File: config.mk
export PLATFORM = ihp-sg13g2
export DESIGN_NAME = mmio_ctrl_flat
export DESIGN_NICKNAME = d
export VERILOG_FILES = /design/src/rtl/mmio_if.sv /design/src/rtl/mmio_ctrl.sv /design/src/flat_wrapper.sv
export SDC_FILE = /design/constraint.sdc
export NUM_CORES = 1
export LEC_CHECK = 0
export BUFFER_PORTS_ARGS = -buffer_cell sg13g2_buf_2
export CORE_ASPECT_RATIO = 0.9
export CORE_MARGIN = 20
export CORE_UTILIZATION = 45
export DETAILED_ROUTE_END_ITERATION = 10
export PLACE_DENSITY = 0.76
export SYNTH_ARGS = -nofsm -noshare
export SYNTH_HDL_FRONTEND = slang
export SYNTH_SLANG_ARGS = --single-unit
File: constraint.sdc
create_clock -name clk -period 2.4 [get_ports clk]
set_input_delay 0.12 -clock clk [delete_from_list [all_inputs] [get_ports clk]]
set_output_delay 0.12 -clock clk [all_outputs]
set_load 0.05 [all_outputs]
File: src/rtl/mmio_if.sv
// mmio_if: core data-port bus between the CPU core, the MMIO controller and
// data memory. The master modport is the core/memory side, the slave modport
// is the controller side.
interface mmio_if #(
  parameter int ADDR_SIZE = 8,
  parameter int DATA_SIZE = 8
);
  logic                 rdEn;
  logic                 wrEn;
  logic [ADDR_SIZE-1:0] addr;
  logic [DATA_SIZE-1:0] wrData;
  logic [DATA_SIZE-1:0] rdDataMem;
  logic [DATA_SIZE-1:0] rdData;
  logic                 memRdEn;
  logic                 memWrEn;

  modport master (
    output rdEn, wrEn, addr, wrData, rdDataMem,
    input  rdData, memRdEn, memWrEn
  );

  modport slave (
    input  rdEn, wrEn, addr, wrData, rdDataMem,
    output rdData, memRdEn, memWrEn
  );
endinterface

File: src/rtl/mmio_ctrl.sv
// mmio_ctrl: decodes the core data address and routes each access either to
// FPGA I/O (switches, buttons, LEDs, seven-segment nibbles) or to data memory.
// Inputs are two-flop synchronised; button rising edges set sticky
// clear-on-read press flags. Reads have one cycle of latency for both targets.
// Optional feature macro: IO_DEBOUNCE_EN (button debounce counters).
module mmio_ctrl #(
  parameter int                   ADDR_SIZE  = 8,
  parameter int                   DATA_SIZE  = 8,
  parameter int                   SW_WIDTH   = 8,
  parameter int                   NUM_BTN    = 4,
  parameter int                   NUM_LD     = 8,
  parameter int                   NUM_SSD    = 4,
  parameter logic [ADDR_SIZE-1:0] IN_BASE    = 8'he0,
  parameter logic [ADDR_SIZE-1:0] LD_BASE    = 8'hf0,
  parameter logic [ADDR_SIZE-1:0] SSD_BASE   = 8'hfa,
  parameter int                   DEB_CYCLES = 16
) (
  input  logic                 clk,
  input  logic                 reset,
  mmio_if.slave                bus,
  input  logic [SW_WIDTH-1:0]  sw,
  input  logic [NUM_BTN-1:0]   btn,
  output logic [NUM_LD-1:0]    ld,
  output logic [4*NUM_SSD-1:0] ssd,
  output logic [NUM_BTN-1:0]   btnPress
);
  // Input window: switches, then button levels, then press flags.
  localparam logic [ADDR_SIZE-1:0] IN_LEN  = ADDR_SIZE'(1 + 2 * NUM_BTN);
  localparam logic [ADDR_SIZE-1:0] LD_LEN  = ADDR_SIZE'(NUM_LD);
  localparam logic [ADDR_SIZE-1:0] SSD_LEN = ADDR_SIZE'(NUM_SSD);

  logic [SW_WIDTH-1:0]  sw_s1_q, sw_s1_d, sw_s2_q, sw_s2_d;
  logic [NUM_BTN-1:0]   btn_s1_q, btn_s1_d, btn_s2_q, btn_s2_d;
  logic [NUM_BTN-1:0]   btn_lvl;
  logic [NUM_BTN-1:0]   prev_q, prev_d;
  logic [NUM_BTN-1:0]   press_q, press_d;
  logic [NUM_LD-1:0]    ld_q, ld_d;
  logic [4*NUM_SSD-1:0] ssd_q, ssd_d;
  logic                 sel_mem_q, sel_mem_d;
  logic [DATA_SIZE-1:0] io_rd_q, io_rd_d;

  logic [ADDR_SIZE-1:0] in_off, ld_off, ssd_off;
  logic                 in_hit, ld_hit, ssd_hit, mapped;
  logic [DATA_SIZE-1:0] io_val;

  // Only wrData[3:0] carries information for the I/O registers.
  logic unused_wr_bits;
  assign unused_wr_bits = ^bus.wrData;

  // Address decode: offset from each window base plus an in-range test.
  always_comb begin
    in_off  = bus.addr - IN_BASE;
    ld_off  = bus.addr - LD_BASE;
    ssd_off = bus.addr - SSD_BASE;
    in_hit  = (bus.addr >= IN_BASE)  && (in_off  < IN_LEN);
    ld_hit  = (bus.addr >= LD_BASE)  && (ld_off  < LD_LEN);
    ssd_hit = (bus.addr >= SSD_BASE) && (ssd_off < SSD_LEN);
    mapped  = in_hit || ld_hit || ssd_hit;
  end

  assign bus.memRdEn = bus.rdEn & ~mapped;
  assign bus.memWrEn = bus.wrEn & ~mapped;

`ifdef IO_DEBOUNCE_EN
  localparam int CNT_W = $clog2(DEB_CYCLES + 1);

  logic [NUM_BTN-1:0][CNT_W-1:0] deb_cnt_q, deb_cnt_d;
  logic [NUM_BTN-1:0]            deb_lvl_q, deb_lvl_d;

  // Debounce: count consecutive cycles where the input disagrees with the level.
  always_comb begin
    deb_cnt_d = deb_cnt_q;
    deb_lvl_d = deb_lvl_q;
    for (int i = 0; i < NUM_BTN; i++) begin
      if (btn_s2_q[i] == deb_lvl_q[i]) begin
        deb_cnt_d[i] = '0;
      end else if (deb_cnt_q[i] == CNT_W'(DEB_CYCLES - 1)) begin
        deb_lvl_d[i] = ~deb_lvl_q[i];
        deb_cnt_d[i] = '0;
      end else begin
        deb_cnt_d[i] = deb_cnt_q[i] + 1'b1;
      end
    end
  end

  // Debounce state registers.
  always_ff @(posedge clk) begin
    if (!reset) begin
      deb_cnt_q <= '0;
      deb_lvl_q <= '0;
    end else begin
      deb_cnt_q <= deb_cnt_d;
      deb_lvl_q <= deb_lvl_d;
    end
  end

  assign btn_lvl = deb_lvl_q;
`else
  localparam int unused_deb_cycles = DEB_CYCLES;

  assign btn_lvl = btn_s2_q;
`endif

  // Value an I/O read would return for the current address.
  always_comb begin
    io_val = '0;
    if (in_hit) begin
      if (in_off == '0) io_val = DATA_SIZE'(sw_s2_q);
      for (int i = 0; i < NUM_BTN; i++) begin
        if (in_off == ADDR_SIZE'(1 + i))           io_val = DATA_SIZE'(btn_lvl[i]);
        if (in_off == ADDR_SIZE'(1 + NUM_BTN + i)) io_val = DATA_SIZE'(press_q[i]);
      end
    end else if (ld_hit) begin
      for (int i = 0; i < NUM_LD; i++)
        if (ld_off == ADDR_SIZE'(i)) io_val = DATA_SIZE'(ld_q[i]);
    end else if (ssd_hit) begin
      for (int j = 0; j < NUM_SSD; j++)
        if (ssd_off == ADDR_SIZE'(j)) io_val = DATA_SIZE'(ssd_q[4*j +: 4]);
    end
  end

  // Next state: synchronisers, output registers, press flags, read path.
  always_comb begin
    sw_s1_d   = sw;
    sw_s2_d   = sw_s1_q;
    btn_s1_d  = btn;
    btn_s2_d  = btn_s1_q;
    ld_d      = ld_q;
    ssd_d     = ssd_q;
    prev_d    = btn_lvl;
    press_d   = press_q;
    sel_mem_d = sel_mem_q;
    io_rd_d   = io_rd_q;

    if (bus.wrEn && ld_hit) begin
      for (int i = 0; i < NUM_LD; i++)
        if (ld_off == ADDR_SIZE'(i)) ld_d[i] = bus.wrData[0];
    end
    if (bus.wrEn && ssd_hit) begin
      for (int j = 0; j < NUM_SSD; j++)
        if (ssd_off == ADDR_SIZE'(j)) ssd_d[4*j +: 4] = bus.wrData[3:0];
    end

    // A rising edge wins over a clear-on-read in the same cycle.
    for (int i = 0; i < NUM_BTN; i++) begin
      if (bus.rdEn && in_hit && (in_off == ADDR_SIZE'(1 + NUM_BTN + i)))
        press_d[i] = 1'b0;
      if (btn_lvl[i] && !prev_q[i])
        press_d[i] = 1'b1;
    end

    if (bus.rdEn) begin
      sel_mem_d = ~mapped;
      if (mapped) io_rd_d = io_val;
    end
  end

  // State registers with synchronous active-low reset.
  always_ff @(posedge clk) begin
    if (!reset) begin
      sw_s1_q   <= '0;
      sw_s2_q   <= '0;
      btn_s1_q  <= '0;
      btn_s2_q  <= '0;
      ld_q      <= '0;
      ssd_q     <= '0;
      prev_q    <= '0;
      press_q   <= '0;
      sel_mem_q <= 1'b0;
      io_rd_q   <= '0;
    end else begin
      sw_s1_q   <= sw_s1_d;
      sw_s2_q   <= sw_s2_d;
      btn_s1_q  <= btn_s1_d;
      btn_s2_q  <= btn_s2_d;
      ld_q      <= ld_d;
      ssd_q     <= ssd_d;
      prev_q    <= prev_d;
      press_q   <= press_d;
      sel_mem_q <= sel_mem_d;
      io_rd_q   <= io_rd_d;
    end
  end

  assign bus.rdData = sel_mem_q ? bus.rdDataMem : io_rd_q;
  assign ld         = ld_q;
  assign ssd        = ssd_q;
  assign btnPress   = press_q;
endmodule

File: src/flat_wrapper.sv
// flat-port wrapper written by rule: the top's interface ports become plain ports
module mmio_ctrl_flat 
#(
  parameter int                   ADDR_SIZE  = 8,
  parameter int                   DATA_SIZE  = 8,
  parameter int                   SW_WIDTH   = 8,
  parameter int                   NUM_BTN    = 4,
  parameter int                   NUM_LD     = 8,
  parameter int                   NUM_SSD    = 4,
  parameter logic [ADDR_SIZE-1:0] IN_BASE    = 8'he0,
  parameter logic [ADDR_SIZE-1:0] LD_BASE    = 8'hf0,
  parameter logic [ADDR_SIZE-1:0] SSD_BASE   = 8'hfa,
  parameter int                   DEB_CYCLES = 16
)
  (clk, reset, sw, btn, ld, ssd, btnPress, bus_rdEn, bus_wrEn, bus_addr, bus_wrData, bus_rdDataMem, bus_rdData, bus_memRdEn, bus_memWrEn);
  mmio_if #(.ADDR_SIZE(ADDR_SIZE), .DATA_SIZE(DATA_SIZE)) bus_i ();
  input  logic clk;
  input  logic reset;
  input  logic [SW_WIDTH-1:0] sw;
  input  logic [NUM_BTN-1:0] btn;
  output logic [NUM_LD-1:0] ld;
  output logic [4*NUM_SSD-1:0] ssd;
  output logic [NUM_BTN-1:0] btnPress;
  input wire logic [$bits(bus_i.rdEn)-1:0] bus_rdEn;
  input wire logic [$bits(bus_i.wrEn)-1:0] bus_wrEn;
  input wire logic [$bits(bus_i.addr)-1:0] bus_addr;
  input wire logic [$bits(bus_i.wrData)-1:0] bus_wrData;
  input wire logic [$bits(bus_i.rdDataMem)-1:0] bus_rdDataMem;
  output wire logic [$bits(bus_i.rdData)-1:0] bus_rdData;
  output wire logic [$bits(bus_i.memRdEn)-1:0] bus_memRdEn;
  output wire logic [$bits(bus_i.memWrEn)-1:0] bus_memWrEn;
  assign bus_i.rdEn = bus_rdEn;
  assign bus_i.wrEn = bus_wrEn;
  assign bus_i.addr = bus_addr;
  assign bus_i.wrData = bus_wrData;
  assign bus_i.rdDataMem = bus_rdDataMem;
  assign bus_rdData = bus_i.rdData;
  assign bus_memRdEn = bus_i.memRdEn;
  assign bus_memWrEn = bus_i.memWrEn;
  mmio_ctrl #(.ADDR_SIZE(ADDR_SIZE), .DATA_SIZE(DATA_SIZE), .SW_WIDTH(SW_WIDTH), .NUM_BTN(NUM_BTN), .NUM_LD(NUM_LD), .NUM_SSD(NUM_SSD), .IN_BASE(IN_BASE), .LD_BASE(LD_BASE), .SSD_BASE(SSD_BASE), .DEB_CYCLES(DEB_CYCLES)) u_core (.clk(clk), .reset(reset), .bus(bus_i), .sw(sw), .btn(btn), .ld(ld), .ssd(ssd), .btnPress(btnPress));
endmodule
File: ihp-sg13g2_excerpts/config.mk
# Excerpt of ihp-sg13g2/config.mk
# A value set with ?= is a default, which the design's own settings replace.
export DONT_USE_CELLS += \
sg13g2_lgcp_1 \
sg13g2_sighold \
sg13g2_slgcp_1 \
sg13g2_dfrbp_2
export IO_PLACER_V ?= Metal2
export IO_PLACER_H ?= Metal3
export MIN_ROUTING_LAYER    ?= Metal2
export MAX_ROUTING_LAYER    ?= Metal5
File: ihp-sg13g2_excerpts/tech.lef
# Excerpt of ihp-sg13g2/lef/sg13g2_tech.lef
LAYER Metal2
  TYPE ROUTING ;
  DIRECTION VERTICAL ;
  PITCH 0.48 ;
  WIDTH 0.20 ;
END Metal2
LAYER Metal3
  TYPE ROUTING ;
  DIRECTION HORIZONTAL ;
  PITCH 0.42 ;
  WIDTH 0.20 ;
END Metal3
LAYER Metal4
  TYPE ROUTING ;
  DIRECTION VERTICAL ;
  PITCH 0.48 ;
  WIDTH 0.20 ;
END Metal4
LAYER Metal5
  TYPE ROUTING ;
  DIRECTION HORIZONTAL ;
  PITCH 0.42 ;
  WIDTH 0.20 ;
END Metal5
# Excerpt of ihp-sg13g2/lef/sg13g2_stdcell.lef
SITE CoreSite
  CLASS CORE ;
  SIZE 0.48 BY 3.78 ;
END CoreSite
File: ihp-sg13g2_excerpts/setRC.tcl
# Excerpt of ihp-sg13g2/setRC.tcl
# kohm/um and pF/um, for estimates until the routed wires are extracted.
set_layer_rc -layer Metal2 -resistance 2.53519E-03 -capacitance 1.69121E-04
set_layer_rc -layer Metal3 -resistance 1.54329E-03 -capacitance 1.82832E-04
set_layer_rc -layer Metal4 -resistance 6.31424E-04 -capacitance 1.66454E-04
set_layer_rc -layer Metal5 -resistance 6.84051E-04 -capacitance 8.57431E-05
set_wire_rc -signal -resistance 2.07259E-03 -capacitance 1.73072E-04
set_wire_rc -clock -resistance 2.48603E-03 -capacitance 1.44812E-04
File: ihp-sg13g2_excerpts/cells.lib
/* Parts of the Liberty data used for synthesis and timing (excerpt, values as in the source).
   Cells: for some kinds of gate, the type with the most total area after synthesis of run 1. It
   also covers part of the worst setup path after synthesis of run 1. Some of that path's arcs have
   their delay table, with only the index points near the path's slews and loads. Of an arc's
   conditions, only those that set its delay on the path are kept. Further tables are examples, with
   their first few index points only. Other cells, attributes and tables are omitted. */
/* ihp-sg13g2/lib/sg13g2_stdcell_typ_1p20V_25C.lib */
library (sg13g2_stdcell_typ_1p20V_25C) {
  delay_model : table_lookup;
  capacitive_load_unit (1,pf);
  leakage_power_unit : "1pW";
  time_unit : "1ns";
  voltage_unit : "1V";
  nom_temperature : 25;
  nom_voltage : 1.2;
  operating_conditions (sg13g2_stdcell_typ_1p20V_25C) {
    process : 1;
    temperature : 25;
    voltage : 1.2;
  }
  lu_table_template (TIMING_DELAY_7x7ds1) {
    variable_1 : input_net_transition;
    variable_2 : total_output_net_capacitance;
  }
  power_lut_template (passive_POWER_7x1ds1) {
    variable_1 : input_transition_time;
  }
  cell (sg13g2_a21oi_1) {
    area : 9.072;
    cell_leakage_power : 114.477;
    pin (Y) {
      direction : "output";
      function : "!((A1*A2)+B1)";
    }
    pin (A1) {
      direction : "input";
      capacitance : 0.00301392;
    }
    pin (A2) {
      direction : "input";
      capacitance : 0.00304949;
    }
    pin (B1) {
      direction : "input";
      capacitance : 0.00287829;
    }
  }
  cell (sg13g2_and2_1) {
    area : 9.072;
    cell_leakage_power : 137.61;
    pin (X) {
      direction : "output";
      function : "(A*B)";
      timing () {
        related_pin : "B";
        timing_sense : positive_unate;
        timing_type : combinational;
        cell_fall (TIMING_DELAY_7x7ds1) {
          index_1 ("0.0186, 0.0966");
          index_2 ("0.001, 0.0234");
          values ( \
            "0.0614448, 0.117965", \
            "0.0973659, 0.155017" \
          );
        }
      }
    }
    pin (A) {
      direction : "input";
      capacitance : 0.00254256;
    }
    pin (B) {
      direction : "input";
      capacitance : 0.00253612;
    }
  }
  cell (sg13g2_and4_1) {
    area : 14.5152;
    pin (X) {
      direction : "output";
      function : "(A*B*C*D)";
      timing () {
        related_pin : "D";
        timing_sense : positive_unate;
        timing_type : combinational;
        cell_rise (TIMING_DELAY_7x7ds1) {
          index_1 ("0.0186, 0.0966, 0.174");
          index_2 ("0.001, 0.0234, 0.039");
          values ( \
            "0.139669, 0.222515, 0.268042", \
            "0.167619, 0.250848, 0.296248", \
            "0.188147, 0.272422, 0.317811" \
          );
        }
      }
    }
    pin (A) {
      direction : "input";
      capacitance : 0.00236977;
    }
    pin (B) {
      direction : "input";
      capacitance : 0.00249579;
    }
    pin (C) {
      direction : "input";
      capacitance : 0.00249119;
    }
    pin (D) {
      direction : "input";
      capacitance : 0.00249915;
    }
  }
  cell (sg13g2_buf_2) {
    area : 9.072;
    pin (X) {
      direction : "output";
      function : "A";
      timing () {
        related_pin : "A";
        timing_sense : positive_unate;
        timing_type : combinational;
        cell_rise (TIMING_DELAY_7x7ds1) {
          index_1 ("0.0186, 0.0966, 0.174");
          index_2 ("0.001, 0.0468");
          values ( \
            "0.0560683, 0.126202", \
            "0.0935084, 0.164723", \
            "0.117733, 0.190429" \
          );
        }
      }
    }
    pin (A) {
      direction : "input";
      capacitance : 0.00261926;
    }
  }
  cell (sg13g2_dfrbpq_1) {
    area : 48.9888;
    cell_leakage_power : 510.516;
    pin (Q) {
      direction : "output";
      function : "IQ";
    }
    pin (CLK) {
      direction : "input";
      capacitance : 0.00276968;
      internal_power () {
        rise_power (passive_POWER_7x1ds1) {
          index_1 ("0.0186, 0.0966");
          values ( \
            "0.0110468, 0.0106605" \
          );
        }
      }
    }
    pin (D) {
      direction : "input";
      capacitance : 0.00141962;
    }
    pin (RESET_B) {
      direction : "input";
      capacitance : 0.00508666;
    }
    ff (IQ,IQN) {
      clear : "RESET_B'";
      clocked_on : "CLK";
      next_state : "D";
    }
  }
  cell (sg13g2_mux2_1) {
    area : 18.144;
    cell_leakage_power : 246.339;
    pin (X) {
      direction : "output";
      function : "(!S*A0)+(S*A1)";
      timing () {
        related_pin : "S";
        timing_sense : negative_unate;
        timing_type : combinational;
        when : "(A0 * !A1)";
        cell_fall (TIMING_DELAY_7x7ds1) {
          index_1 ("0.0966, 0.174");
          index_2 ("0.001, 0.0234");
          values ( \
            "0.171992, 0.237997", \
            "0.193266, 0.259153" \
          );
        }
      }
    }
    pin (A0) {
      direction : "input";
      capacitance : 0.00278055;
    }
    pin (A1) {
      direction : "input";
      capacitance : 0.00288461;
    }
    pin (S) {
      direction : "input";
      capacitance : 0.00505031;
    }
  }
  cell (sg13g2_nand4_1) {
    area : 10.8864;
    pin (Y) {
      direction : "output";
      function : "!(A*B*C*D)";
      timing () {
        related_pin : "D";
        timing_sense : negative_unate;
        timing_type : combinational;
        cell_fall (TIMING_DELAY_7x7ds1) {
          index_1 ("0.0186, 0.0966, 0.174");
          index_2 ("0.001, 0.0234, 0.039");
          values ( \
            "0.0829563, 0.26089, 0.383439", \
            "0.108794, 0.289985, 0.412895", \
            "0.1265, 0.313436, 0.436884" \
          );
        }
      }
    }
    pin (A) {
      direction : "input";
      capacitance : 0.00287103;
    }
    pin (B) {
      direction : "input";
      capacitance : 0.00301034;
    }
    pin (C) {
      direction : "input";
      capacitance : 0.00302907;
    }
    pin (D) {
      direction : "input";
      capacitance : 0.00299934;
    }
  }
  cell (sg13g2_nor3_2) {
    area : 16.3296;
    pin (Y) {
      direction : "output";
      function : "!(A+B+C)";
      timing () {
        related_pin : "C";
        timing_sense : negative_unate;
        timing_type : combinational;
        cell_rise (TIMING_DELAY_7x7ds1) {
          index_1 ("0.0186, 0.0966, 0.174");
          index_2 ("0.001, 0.0468");
          values ( \
            "0.0462979, 0.253526", \
            "0.0695274, 0.282839", \
            "0.0837911, 0.313448" \
          );
        }
      }
    }
    pin (A) {
      direction : "input";
      capacitance : 0.00575969;
    }
    pin (B) {
      direction : "input";
      capacitance : 0.0057518;
    }
    pin (C) {
      direction : "input";
      capacitance : 0.00557185;
    }
  }
}
---- Yosys cells after proc, flatten, opt, wreduce, memory -nomap -nowiden ----
Index checks and enable logic that the tools add are counted.
storage, ports and cells
  register bits after elaboration ......... 65
  input port bits ......................... 40
  output and inout port bits .............. 38
  word-level logic and storage cells ...... 126
cells by class
  $add $sub $neg .......................... 3
  $lt $le $gt $ge ......................... 6
  equal/unequal tests ..................... 18
  muxes and demuxes ....................... 33
  bitwise gates (word level) .............. 3
  reduce and logical (&&, ||, !) cells .... 40
operator list
  cell                                                       count
  two-way mux 8 bit                                          13
  equality test 8 x 3 -> 1 bit (second input constant)       8
  equality test 8 x 2 -> 1 bit (second input constant)       6
  AND reduction 2 bit                                        13
  equality test 8 x 1 -> 1 bit (second input constant)       3
  greater-or-equal comparator 8 bit (second input constant)  3
  logical NOT 8 bit                                          3
  subtractor 8 bit (second input constant)                   3
  < comparator 8 x 4 -> 1 bit (second input constant)        2
  two-way mux 1 bit                                          16
  two-way mux 4 bit                                          4
  logical AND 1 bit                                          14
  equality test 8 x 4 -> 1 bit (second input constant)       1
  < comparator 8 x 3 -> 1 bit (second input constant)        1
  nonzero test 2 bit                                         4
  logical NOT 1 bit                                          4
  bitwise AND 1 bit                                          2
  logical OR 1 bit                                           2
  NOT 1 bit                                                  1

---- Logic depth before layout (Yosys ltp) ----
Gate-level depths: netlist of run 1.
  depth in word-level cells ............... 12
  depth in mapped cells ................... 7
  gate-level depth less buffers ........... 5

---- Least setup slack after synthesis of run 1 ----
OpenSTA, ideal clock, no wires.
  path type ............................... in2reg
  from .................................... input bus_addr[4]
  to ...................................... register u_core.ssd_q[10], in the netlist u_core.ssd[10]
  setup time .............................. 0.117 ns
  data arrival time ....................... 0.976 ns
  data required time ...................... 2.283 ns
  setup slack ............................. 1.306 ns
  cell stages on the path ................. 7
  path buffers ............................ 2
  cells stage by stage .................... and4_1 buf_2 nand4_1 buf_4 nor3_2 mux2_1 and2_1
on the way
  longest elaborated chain between the ends .. 5
  elaborated cells on any way between the ends .. 7
  classes of those cells .................. add/sub (1); order compare (2); eq/ne (1); reduce/logical (3)
RTL lines
  item                               RTL line            source
  start, declared                    flat_wrapper.sv:26  input wire logic [$bits(bus_i.addr)-1:0] bus_addr;
  subtractor 8 bit                   mmio_ctrl.sv:54     ssd_off = bus.addr - SSD_BASE;
  < comparator 8 x 3 -> 1 bit        mmio_ctrl.sv:57     ssd_hit = (bus.addr >= SSD_BASE) && (ssd_off < SSD_LEN);
  logical AND 1 bit                  mmio_ctrl.sv:57
  logical AND 1 bit                  mmio_ctrl.sv:139    if (bus.wrEn && ssd_hit) begin
  AND reduction 2 bit (no line) (*)  -
  end signal, assigned               mmio_ctrl.sv:177    ssd_q <= ssd_d;
  end, declared                      mmio_ctrl.sv:38     logic [4*NUM_SSD-1:0] ssd_q, ssd_d;
Mark *: on every way between the ends. The rest lies on a longest branch, timed or not.
A chain may end at the register's enable or synchronous reset.

---- Worst setup path in the final report of run 1 ----
  from .................................... input bus_addr[4]
  to ...................................... register u_core.ssd_q[1], in the netlist u_core.ssd[1]
Same word-level chain as after synthesis.

---- Cells and area after synthesis of run 1, for the excerpt's cell types ----
instances and area
  cell type                      count  area (um^2)
  dfrbpq_1                       65     3184.3
  mux2_1                         21     381.0
  and2_1                         39     353.8
  a21oi_1                        27     244.9
  buf_2                          6      54.4
  nand4_1                        4      43.5
  nor3_2                         2      32.7
  and4_1                         1      14.5
  types not in the excerpt (20)  142    1355.2
  all cells                      307    5664.4

---- Worst setup path after synthesis of run 1, arc by arc ----
OpenSTA, ideal clock, no wires.
launch
  path type ............................... in2reg
  arrival at the input port ............... 0.1200 ns
arcs
  cell type  timing arc  transitions   slew at the input (ns)  output load (pF)  arc delay (ns)
  and4_1     D -> X      rise -> rise  0.0000                  0.0027            0.1392
  buf_2      A -> X      rise -> rise  0.0373                  0.0174            0.0903
  nand4_1    D -> Y      rise -> fall  0.0475                  0.0036            0.1129
  buf_4      A -> X      fall -> fall  0.0811                  0.0232            0.1080
  nor3_2     C -> Y      fall -> rise  0.0344                  0.0204            0.1392
  mux2_1     S -> X      rise -> fall  0.1645                  0.0025            0.1950
  and2_1     B -> X      fall -> fall  0.0388                  0.0014            0.0719
end of the path
  data arrival time ....................... 0.9764 ns
  data required time ...................... 2.2829 ns
  setup slack ............................. 1.3065 ns

==> run summary, run 1 <==
Peak supply drop: 0.005604 V
Vias/cell: 5.348
Nets: 521
Wire length on Metal3: 4831 µm
Root Buffer: buf_4
Post-synthesis sequential area ratio: 56.22%
Post-CTS sizing: 0
#FFs+latches synth: 65
Most common cell after layout, fill and taps aside: buf_2
Share of cells above drive strength 1: 18.62%
# diodes: 0
Fillers: 627
Final Skew: 0.004854 ns
Area growth syn-to-layout: 32.70%
Area of the multi-input gates: 2250 µm²
Crit end category: flop
Largest net degree at the start of global routing: 17
Initial DRC count: 153
Die width: 158.3 µm
Ports: 78
Syn Area/Cell: 18.45 µm²
Metal2 GRT Util: 17.26%
Global route hottest layer: Metal2
Wire length on Metal2: 5892 µm
Worst setup SP type: input pin
Pwr/cell area: 331.9 nW/µm²
Post-CTS Setup Inserts: 0
Core ar.: 12050 µm²
Worst-Skew Late Latency: 0.33 ns
Netlist Area Pre-Place: 5665 µm²
Vias in the first global route: 2733
Total gr overflow: 0
Area of the die: 23180 µm²
Worst-path maximum fanout: 8
Detail Placement HPWL: 8846 µm
Max clock buf depth: 2
Synth unique cells: 28
CTS tree: built
CP required: 2.60 ns
DRT antenna net count: 0
Total Wirelength: 11230 µm
Max Slew Vio Count: 0
Max-fanout violation count: 1
TNS Setup: 0 ns
Fin. Hold Viols: 0
Initial Util: 47.00%
Period minus WS final: 1.231 ns
DRT Pass-1 Iters: 4
Post-Synthesis Cells: 307
Metal4 Use GR: 0%
Clock-pin slew on the worst setup and hold paths: 0.03 ns
Final Cell Area: 7517 µm²
Placed inst area: 6766 µm²
Number of cell rows: 27
Crit Path Category: in -> reg
Global Route Metal3 Usage: 10.46%
RD Place Congestion: 0.4842
Setup-failing EPs final: 0
Worst slew pin tran: 0.3117 ns
Die Ht: 146.4 µm
Metal4 wire len: 503 µm
CTS Sinks: 65
Post-layout util: 62.38%
GRT Total Usage: 6.766%
Most frequent cells in the layout: buf_2, dfrbpq_1, tiehi
Critical Path AT: 1.43 ns
N_taps: 0
Leak: 326.7 nW
RSZ-0062 raised after global routing: false
First-pass GRT wire length: 17470 µm
DR WL/cell: 22.73 µm
Worst Hold Class: in -> reg
Fmax: 812.7 MHz
Relative slew slack: 87.57%
H-tree depth: 4
Via count: 2642
Outcome: finished with violations
Tcrit/Tclk final: 51.27%
Max-cap violations: 0
Port buffer count: 73
Total CTS buffers: 17
Post-synth top flop: dfrbpq_1
Hold Slack: 0.006957 ns
Post-route DRC violation count: 0
Sequential cell area: 3184 µm²
Failing checks: fanout limit
Initial antenna violation count: 0
YS warnings: 1
# hold bufs at CTS: 17
## metrics by stage
stage / power, mW / instances / setup slack [ns]
final: 2.495 / 494 / 1.169
after detailed placement: 1.657 / 445 / 0.8602
after global placement: 1.655 / 445 / 0.9024
after floorplan: 1.608 / 371 / 1.306
after CTS: 2.508 / 494 / 1.174
after global routing: 2.572 / 494 / 1.082
## flip-flops by register name, summed over array words and instances, names as in the netlist
signal	flops
u_core.btn_lvl	4
u_core.prev_q	4
u_core.sw_s2_q	8
u_core.sw_s1_q	8
u_core.sel_mem_q	1
u_core.ld	8
u_core.io_rd_q	8
u_core.btn_s1_q	4
u_core.btnPress	4
u_core.ssd	16
## Yosys cell counts (3+ instances only)
| master | instances | area share, % |
|---|---|---|
| and3_1 | 4 | 0.90 |
| mux4_1 | 4 | 2.7 |
| o21ai_1 | 23 | 3.7 |
| nand3_1 | 13 | 2.1 |
| mux2_1 | 21 | 6.7 |
| buf_1 | 12 | 1.5 |
| nor2_1 | 15 | 1.9 |
| inv_1 | 7 | 0.67 |
| buf_2 | 6 | 0.96 |
| nand2_1 | 29 | 3.7 |
| buf_4 | 3 | 0.77 |
| nor2b_1 | 5 | 0.80 |
| and2_1 | 39 | 6.2 |
| a21oi_1 | 27 | 4.3 |
| nand2b_1 | 9 | 1.4 |
| dfrbpq_1 | 65 | 56 |
| nand4_1 | 4 | 0.77 |
| a22oi_1 | 5 | 0.96 |
| nor3_1 | 3 | 0.48 |
## cell type report
cell class	instances	share of cell area, %
Multi-Input combinational cell	213	29.93
Timing Repair Buffer	112	14.63
Clock buffer	17	5.214
Inverter	7	0.5069
Sequential cell	65	42.36
Clock inverter	15	1.086
Tie cell	65	6.276
## worst paths after layout
check                                                   start                        endpoint  slack [ns]  cells past startpoint
worst min-delay path                                 bus_rdEn   u_core.sel_mem_q$_SDFFE_PN0P_       0.007                      3
worst max register to register   u_core.btn_lvl[2]$_SDFF_PN0_  u_core.io_rd_q[0]$_SDFFE_PN0P_        1.48                      5
worst max-delay path                              bus_addr[4]      u_core.ssd[1]$_SDFFE_PN0P_        1.17                      8
worst min register to register  u_core.btn_s1_q[0]$_SDFF_PN0_    u_core.btn_lvl[0]$_SDFF_PN0_        0.26                      1
## routing by layer
metal	vias to the layer above	part of all wire (%)
Metal1	1406	-
Metal2	1150	52
Metal3	86	43
Metal4	0	4.5
Metal5	-	0
## cell families (layout without fill, tap and decap cells)
| family | after synthesis | in the layout | synth area share (%) |
|---|---|---|---|
| flops | 65 | 65 | 56.22 |
| simple gates | 128 | 128 | 20.12 |
| other cells | 1 | 65 | 0.1281 |
| compound gates | 59 | 59 | 9.927 |
| buf+inv | 28 | 151 | 3.940 |
| xor+xnor | 1 | 1 | 0.2563 |
| mux | 25 | 25 | 9.417 |
## worst max-delay path: stages
cell and delay (ns):
buf_2 0.09, and4_1 0.26, nand4_1 0.22, buf_1 0.19, buf_1 0.18, nor2_1 0.20
nand2_1 0.10, a21oi_1 0.08
## report_power, final
group | switching (mW) | internal [mW]
combinational | 0.0900 | 0.0723
clock | 0.313 | 0.520
sequential | 0.00776 | 1.49
Power figures use the tool's default switching activity.
==> run 2, diff against run 1 <==
clock period = 1.24 ns   (was 2.4 ns; I/O delays follow)
==> run summary, run 2 (synthesis results as in run 1) <==
Post-route DRC violation count: 0 (unchanged)
Setup-failing EPs final: 0 (unchanged)
Relative slew slack: 89.89% (+2.3 points)
Share of cells above drive strength 1: 19.44% (+0.82 points)
Worst hold path endpoint: u_core.ld[4]$_SDFFE_PN0P_
Worst Hold Class: in -> reg
Nets: 531 (+1.9%)
Vias in the first global route: 2675 (-2.1%)
CP required: 1.18 ns (-1.42 ns)
Largest net degree at the start of global routing: 17 (unchanged)
First-pass GRT wire length: 17630 µm (+0.90%)
Die Ht: 146.4 µm (unchanged)
H-tree depth: 4 (unchanged)
Max Slew Vio Count: 0 (unchanged)
Part of the power in registers: 60.1% (about the same)
Leak: 323.4 nW (-1.0%)
Initial Util: 47.00% (unchanged)
Tcrit/Tclk final: 88.66%
Via count: 2616 (-0.98%)
Initial antenna violation count: 0 (unchanged)
Most common cell after layout, fill and taps aside: buf_2
R2R depth: 5 (unchanged)
Outcome: finished with violations
Root Buffer: buf_4
Hold depth: 4 (+1)
RSZ-0062 raised after global routing: false
Max FFs per register: 16 (unchanged)
N_taps: 0 (unchanged)
Fin. Hold Viols: 0 (unchanged)
Worst setup SP type: flop
Total gr overflow: 0 (unchanged)
DRT Pass-1 Iters: 4 (unchanged)
Worst-path maximum fanout: 8 (unchanged)
Int Pwr: 4.045 mW (+94%)
DR WL/cell: 22.40 µm (-1.5%)
Crit end category: output pin
Core ar.: 12050 µm² (unchanged)
Peak supply drop: 0.009130 V (+63%)
Area of the die: 23180 µm² (unchanged)
Detail Placement HPWL: 8947 µm (+1.1%)
Overall power: 4.835 mW (+94%)
Initial DRC count: 186 (+22%)
Number of cell rows: 27 (unchanged)
GRT Total Usage: 6.814% (+0.047 points)
Final Skew: 0.004059 ns (-0.0007949 ns)
Post-layout util: 63.43% (+1.1 points)
Max-fanout violation count: 1 (unchanged)
Total CTS buffers: 17 (unchanged)
CTS Sinks: 65 (unchanged)
CTS tree: built
# diodes: 0 (unchanged)
Fmax: 909.6 MHz
Pwr/cell area: 632.5 nW/µm² (+91%)
Sw Pwr: 0.7900 mW (+93%)
Comb power frac: 6.8% (+0.3 points)
Place WS: 0.06639 ns (-0.7938 ns)
Total Wirelength: 11290 µm (+0.53%)
Crit Path Category: reg -> out
Post-CTS Setup Inserts: 0 (unchanged)
Critical Path AT: 1.04 ns (-0.39 ns)
Max clock buf depth: 2 (unchanged)
Worst-Skew Late Latency: 0.32 ns (about the same)
R2R setup slack: 0.31 ns (-1.17 ns)
DRT antenna net count: 0 (unchanged)
R2r endpoint: u_core.io_rd_q[0]$_SDFFE_PN0P_
Port buffer count: 73 (unchanged)
RD Place Congestion: 0.4803 (-0.81%)
Failing checks: fanout limit
Clk pwr share: 33.1% (-0.3 points)
Max-cap violations: 0 (unchanged)
TNS Setup: 0 ns (unchanged)
R2r startpoint: u_core.ld[3]$_SDFFE_PN0P_
Worst slew pin tran: 0.2536 ns (-0.05813 ns)
Area growth syn-to-layout: 34.95%
Worst setup margin: 0.1406 ns (-1.029 ns)
Sw Ratio: 16.34% (-0.11 points)
Clock-pin slew on the worst setup and hold paths: 0.03 ns (about the same)
Hold Slack: 0.09900 ns (+0.09205 ns)
Die width: 158.3 µm (unchanged)
Ports: 78 (unchanged)
Period minus WS final: 1.099 ns
Worst Hold Launch: bus_addr[0]
Vias/cell: 5.190 (-2.9%)
Most frequent cells in the layout: buf_2, dfrbpq_1, tiehi
==> run 2: cell types whose count changed in the layout (fill, tap and decap cells not counted) <==
cell           previous run  this run
buf_1                    22        25
buf_2                    73        76
buf_4                     1         2
buf_8                    16        18
dlygate4sd3_1            17        18
==> run 2: timing repair <==
action | in CTS | in global routing
gates resized for setup | 0 | 1
hold buffers | 18 | 0
endpoints found under the hold margin | 28 | 0
setup endpoints to repair | 0 | 1
==> run 2: metrics by stage <==
stage	instances	cell area (µm²)
2_1_floorplan	371	6129
3_3_place_gp	454	6875
3_5_place_dp	454	6875
4_1_cts	504	7642
5_1_grt	504	7644
6_report	504	7644
==> run 2: critical path, cell delays in order, from the launching register on <==
cell and delay (ns):
dfrbpq_1 0.24, buf_2 0.16, mux2_1 0.17, buf_2 0.14
==> run 2: power by group through the flow <==
stage	Combinational, mW	Sequential [mW]	Clock [mW]
2_1_floorplan	0.176	2.94	0
3_3_place_gp	0.284	2.93	0
3_5_place_dp	0.289	2.93	0
4_1_cts	0.325	2.90	1.64
5_1_grt	0.357	2.91	1.72
6_report	0.329	2.90	1.60
==> run 2: metal layers <==
layer   GRT usage, %  wire length [µm]  vias to the layer above
Metal5             0                 0                        -
Metal1             -                 -                     1423
Metal3         10.46              4850                       61
Metal2         17.47              6109                     1132
Metal4             0               329                        0
==> run 2: final cells by class <==
type | instances | area (µm²)
Tie cell | 65 | 471.7
Inverter | 7 | 38.10
Sequential cell | 65 | 3184
Multi-Input combinational cell | 213 | 2250
Clock inverter | 15 | 81.65
Timing Repair Buffer | 122 | 1227
Clock buffer | 17 | 391.9
Fill cell | 605 | 4407
==> run 2: how the worst max path moves through the flow <==
stage / endpoint / slack, ns / cells after the start / from
finish: bus_rdData[7] / 0.14 / 3 / u_core.sel_mem_q$_SDFFE_PN0P_
global route: bus_rdData[4] / 0.06 / 3 / u_core.sel_mem_q$_SDFFE_PN0P_
CTS: bus_rdData[7] / 0.07 / 3 / u_core.sel_mem_q$_SDFFE_PN0P_
detailed placement: u_core.ssd[7]$_SDFFE_PN0P_ / 0.07 / 7 / bus_addr[4]
global placement: u_core.ssd[2]$_SDFFE_PN0P_ / 0.07 / 7 / bus_addr[5]
floorplan: u_core.ssd[10]$_SDFFE_PN0P_ / 0.20 / 7 / bus_addr[4]
==> run 3, diff against run 2 <==
clock period = 1.2 ns   (was 1.24 ns; I/O delays follow)
==> run summary, run 3 (synthesis results as in run 1) <==
Vias/cell: 5.268 (+1.5%)
Area growth syn-to-layout: 35.55%
Sequential cell area: 3184 µm² (unchanged)
Overall power: 5.015 mW (+3.7%)
Placed cell count: 458 (+0.88%)
Final Skew: 0.002851 ns (-0.001208 ns)
Crit end category: output pin
Worst setup SP type: flop
Post-route DRC violation count: 0 (unchanged)
Max-cap violations: 0 (unchanged)
Max FFs per register: 16 (unchanged)
Crit Path Category: reg -> out
N_taps: 0 (unchanged)
Root Buffer: buf_4
Max Slew Vio Count: 0 (unchanged)
Max-fanout violation count: 1 (unchanged)
Die Ht: 146.4 µm (unchanged)
First-pass GRT wire length: 17870 µm (+1.3%)
Number of cell rows: 27 (unchanged)
Peak supply drop: 0.009426 V (+3.2%)
GRT Total Usage: 7.016% (+0.20 points)
Final non-filler cell total: 508 (+0.79%)
CTS tree: built
Placed inst area: 6909 µm² (+0.50%)
DR WL/cell: 23.22 µm (+3.7%)
Share of cells above drive strength 1: 19.88% (+0.44 points)
Most frequent cells in the layout: buf_2, dfrbpq_1, tiehi
Largest net degree at the start of global routing: 17 (unchanged)
Total CTS buffers: 17 (unchanged)
Pwr/cell area: 653.1 nW/µm² (+3.3%)
Clock-pin slew on the worst setup and hold paths: 0.03 ns (about the same)
Die width: 158.3 µm (unchanged)
Area of the die: 23180 µm² (unchanged)
Fin. Hold Viols: 0 (unchanged)
H-tree depth: 4 (unchanged)
CTS Sinks: 65 (unchanged)
Worst slew pin tran: 0.2610 ns (+0.007457 ns)
Worst-Skew Late Latency: 0.33 ns (about the same)
Worst Hold Class: in -> reg
Setup-failing EPs final: 0 (unchanged)
# diodes: 0 (unchanged)
Fillers: 612 (+1.2%)
Port buffer count: 73 (unchanged)
Fmax: 908.0 MHz
Most common cell after layout, fill and taps aside: buf_2
Total gr overflow: 0 (unchanged)
Final Cell Area: 7679 µm² (+0.45%)
Total Wirelength: 11800 µm (+4.5%)
Detail Placement HPWL: 9372 µm (+4.7%)
RSZ-0062 raised after global routing: false
Max clock buf depth: 2 (unchanged)
Leak: 320.1 nW (-1.0%)
Ports: 78 (unchanged)
TNS Setup: 0 ns (unchanged)
Failing checks: fanout limit
Vias in the first global route: 2669 (-0.22%)
RD Place Congestion: 0.4824 (+0.44%)
Area of the multi-input gates: 2250 µm² (unchanged)
Relative slew slack: 89.59% (-0.30 points)
Period minus WS final: 1.101 ns
Initial Util: 47.00% (unchanged)
Critical Path AT: 1.04 ns (about the same)
DRT antenna net count: 0 (unchanged)
Tcrit/Tclk final: 91.77%
Initial antenna violation count: 0 (unchanged)
Worst-path maximum fanout: 8 (unchanged)
Outcome: finished with violations
Nets: 535 (+0.75%)
Via count: 2676 (+2.3%)
Core ar.: 12050 µm² (unchanged)
DRT Pass-1 Iters: 5 (+1)
CP required: 1.14 ns (-0.04 ns)
Initial DRC count: 145 (-22%)
-- run 3: worst paths after layout --
kind,from,end,slack (ns),depth (start not counted)
worst min-delay path,bus_addr[0],u_core.ld[4]$_SDFFE_PN0P_,0.08,4
worst max-delay path,u_core.sel_mem_q$_SDFFE_PN0P_,bus_rdData[4],0.1,3
worst min register to register,u_core.sw_s1_q[7]$_SDFF_PN0_,u_core.sw_s2_q[7]$_SDFF_PN0_,0.26,1
worst max register to register,u_core.ld[5]$_SDFFE_PN0P_,u_core.io_rd_q[0]$_SDFFE_PN0P_,0.26,5
-- run 3: stage by stage --
stage | hold WS [ns] | utilization (%) | worst slack [ns]
4_1_cts | 0.06406 | 63.70 | 0.02990
2_1_floorplan | 0.1513 | - | 0.1665
3_5_place_dp | 0.2161 | 57.33 | 0.04280
3_3_place_gp | 0.2161 | 57.33 | 0.04948
6_report | 0.08365 | 63.72 | 0.09871
5_1_grt | 0.07804 | 63.72 | 0.02317
-- run 3: cell type report --
type / count / area share (%)
flip-flops and latches: 65 / 41.47
multi-input cells: 213 / 29.30
repair buffers: 126 / 16.42
tie cells: 65 / 6.144
clock buffers: 17 / 5.104
clock inverters: 15 / 1.063
inverters: 7 / 0.4962
-- run 3: what timing repair did --
action                                 in CTS  in global routing
setup buffers                               0                  0
endpoints found under the hold margin      28                  0
setup endpoints to repair                   0                  4
resized for setup                           0                  1
hold buffers                               18                  0
-- run 3: worst max-delay path, cell delays in order (launching register included) --
cell      delay, ns
dfrbpq_1       0.25
buf_2          0.16
mux2_1         0.17
buf_2          0.14
-- run 3: where the power goes --
part | internal (mW) | switching [mW]
logic | 0.158 | 0.186
registers | 2.98 | 0.0162
clock network | 1.04 | 0.630
-- run 3: per-layer routing --
layer / track usage [%] / routed length [µm] / up-vias
Metal5: 0 / 5 / -
Metal4: 0.03865 / 577 / 2
Metal3: 10.49 / 4907 / 83
Metal2: 18.30 / 6306 / 1155
Metal1: - / - / 1436
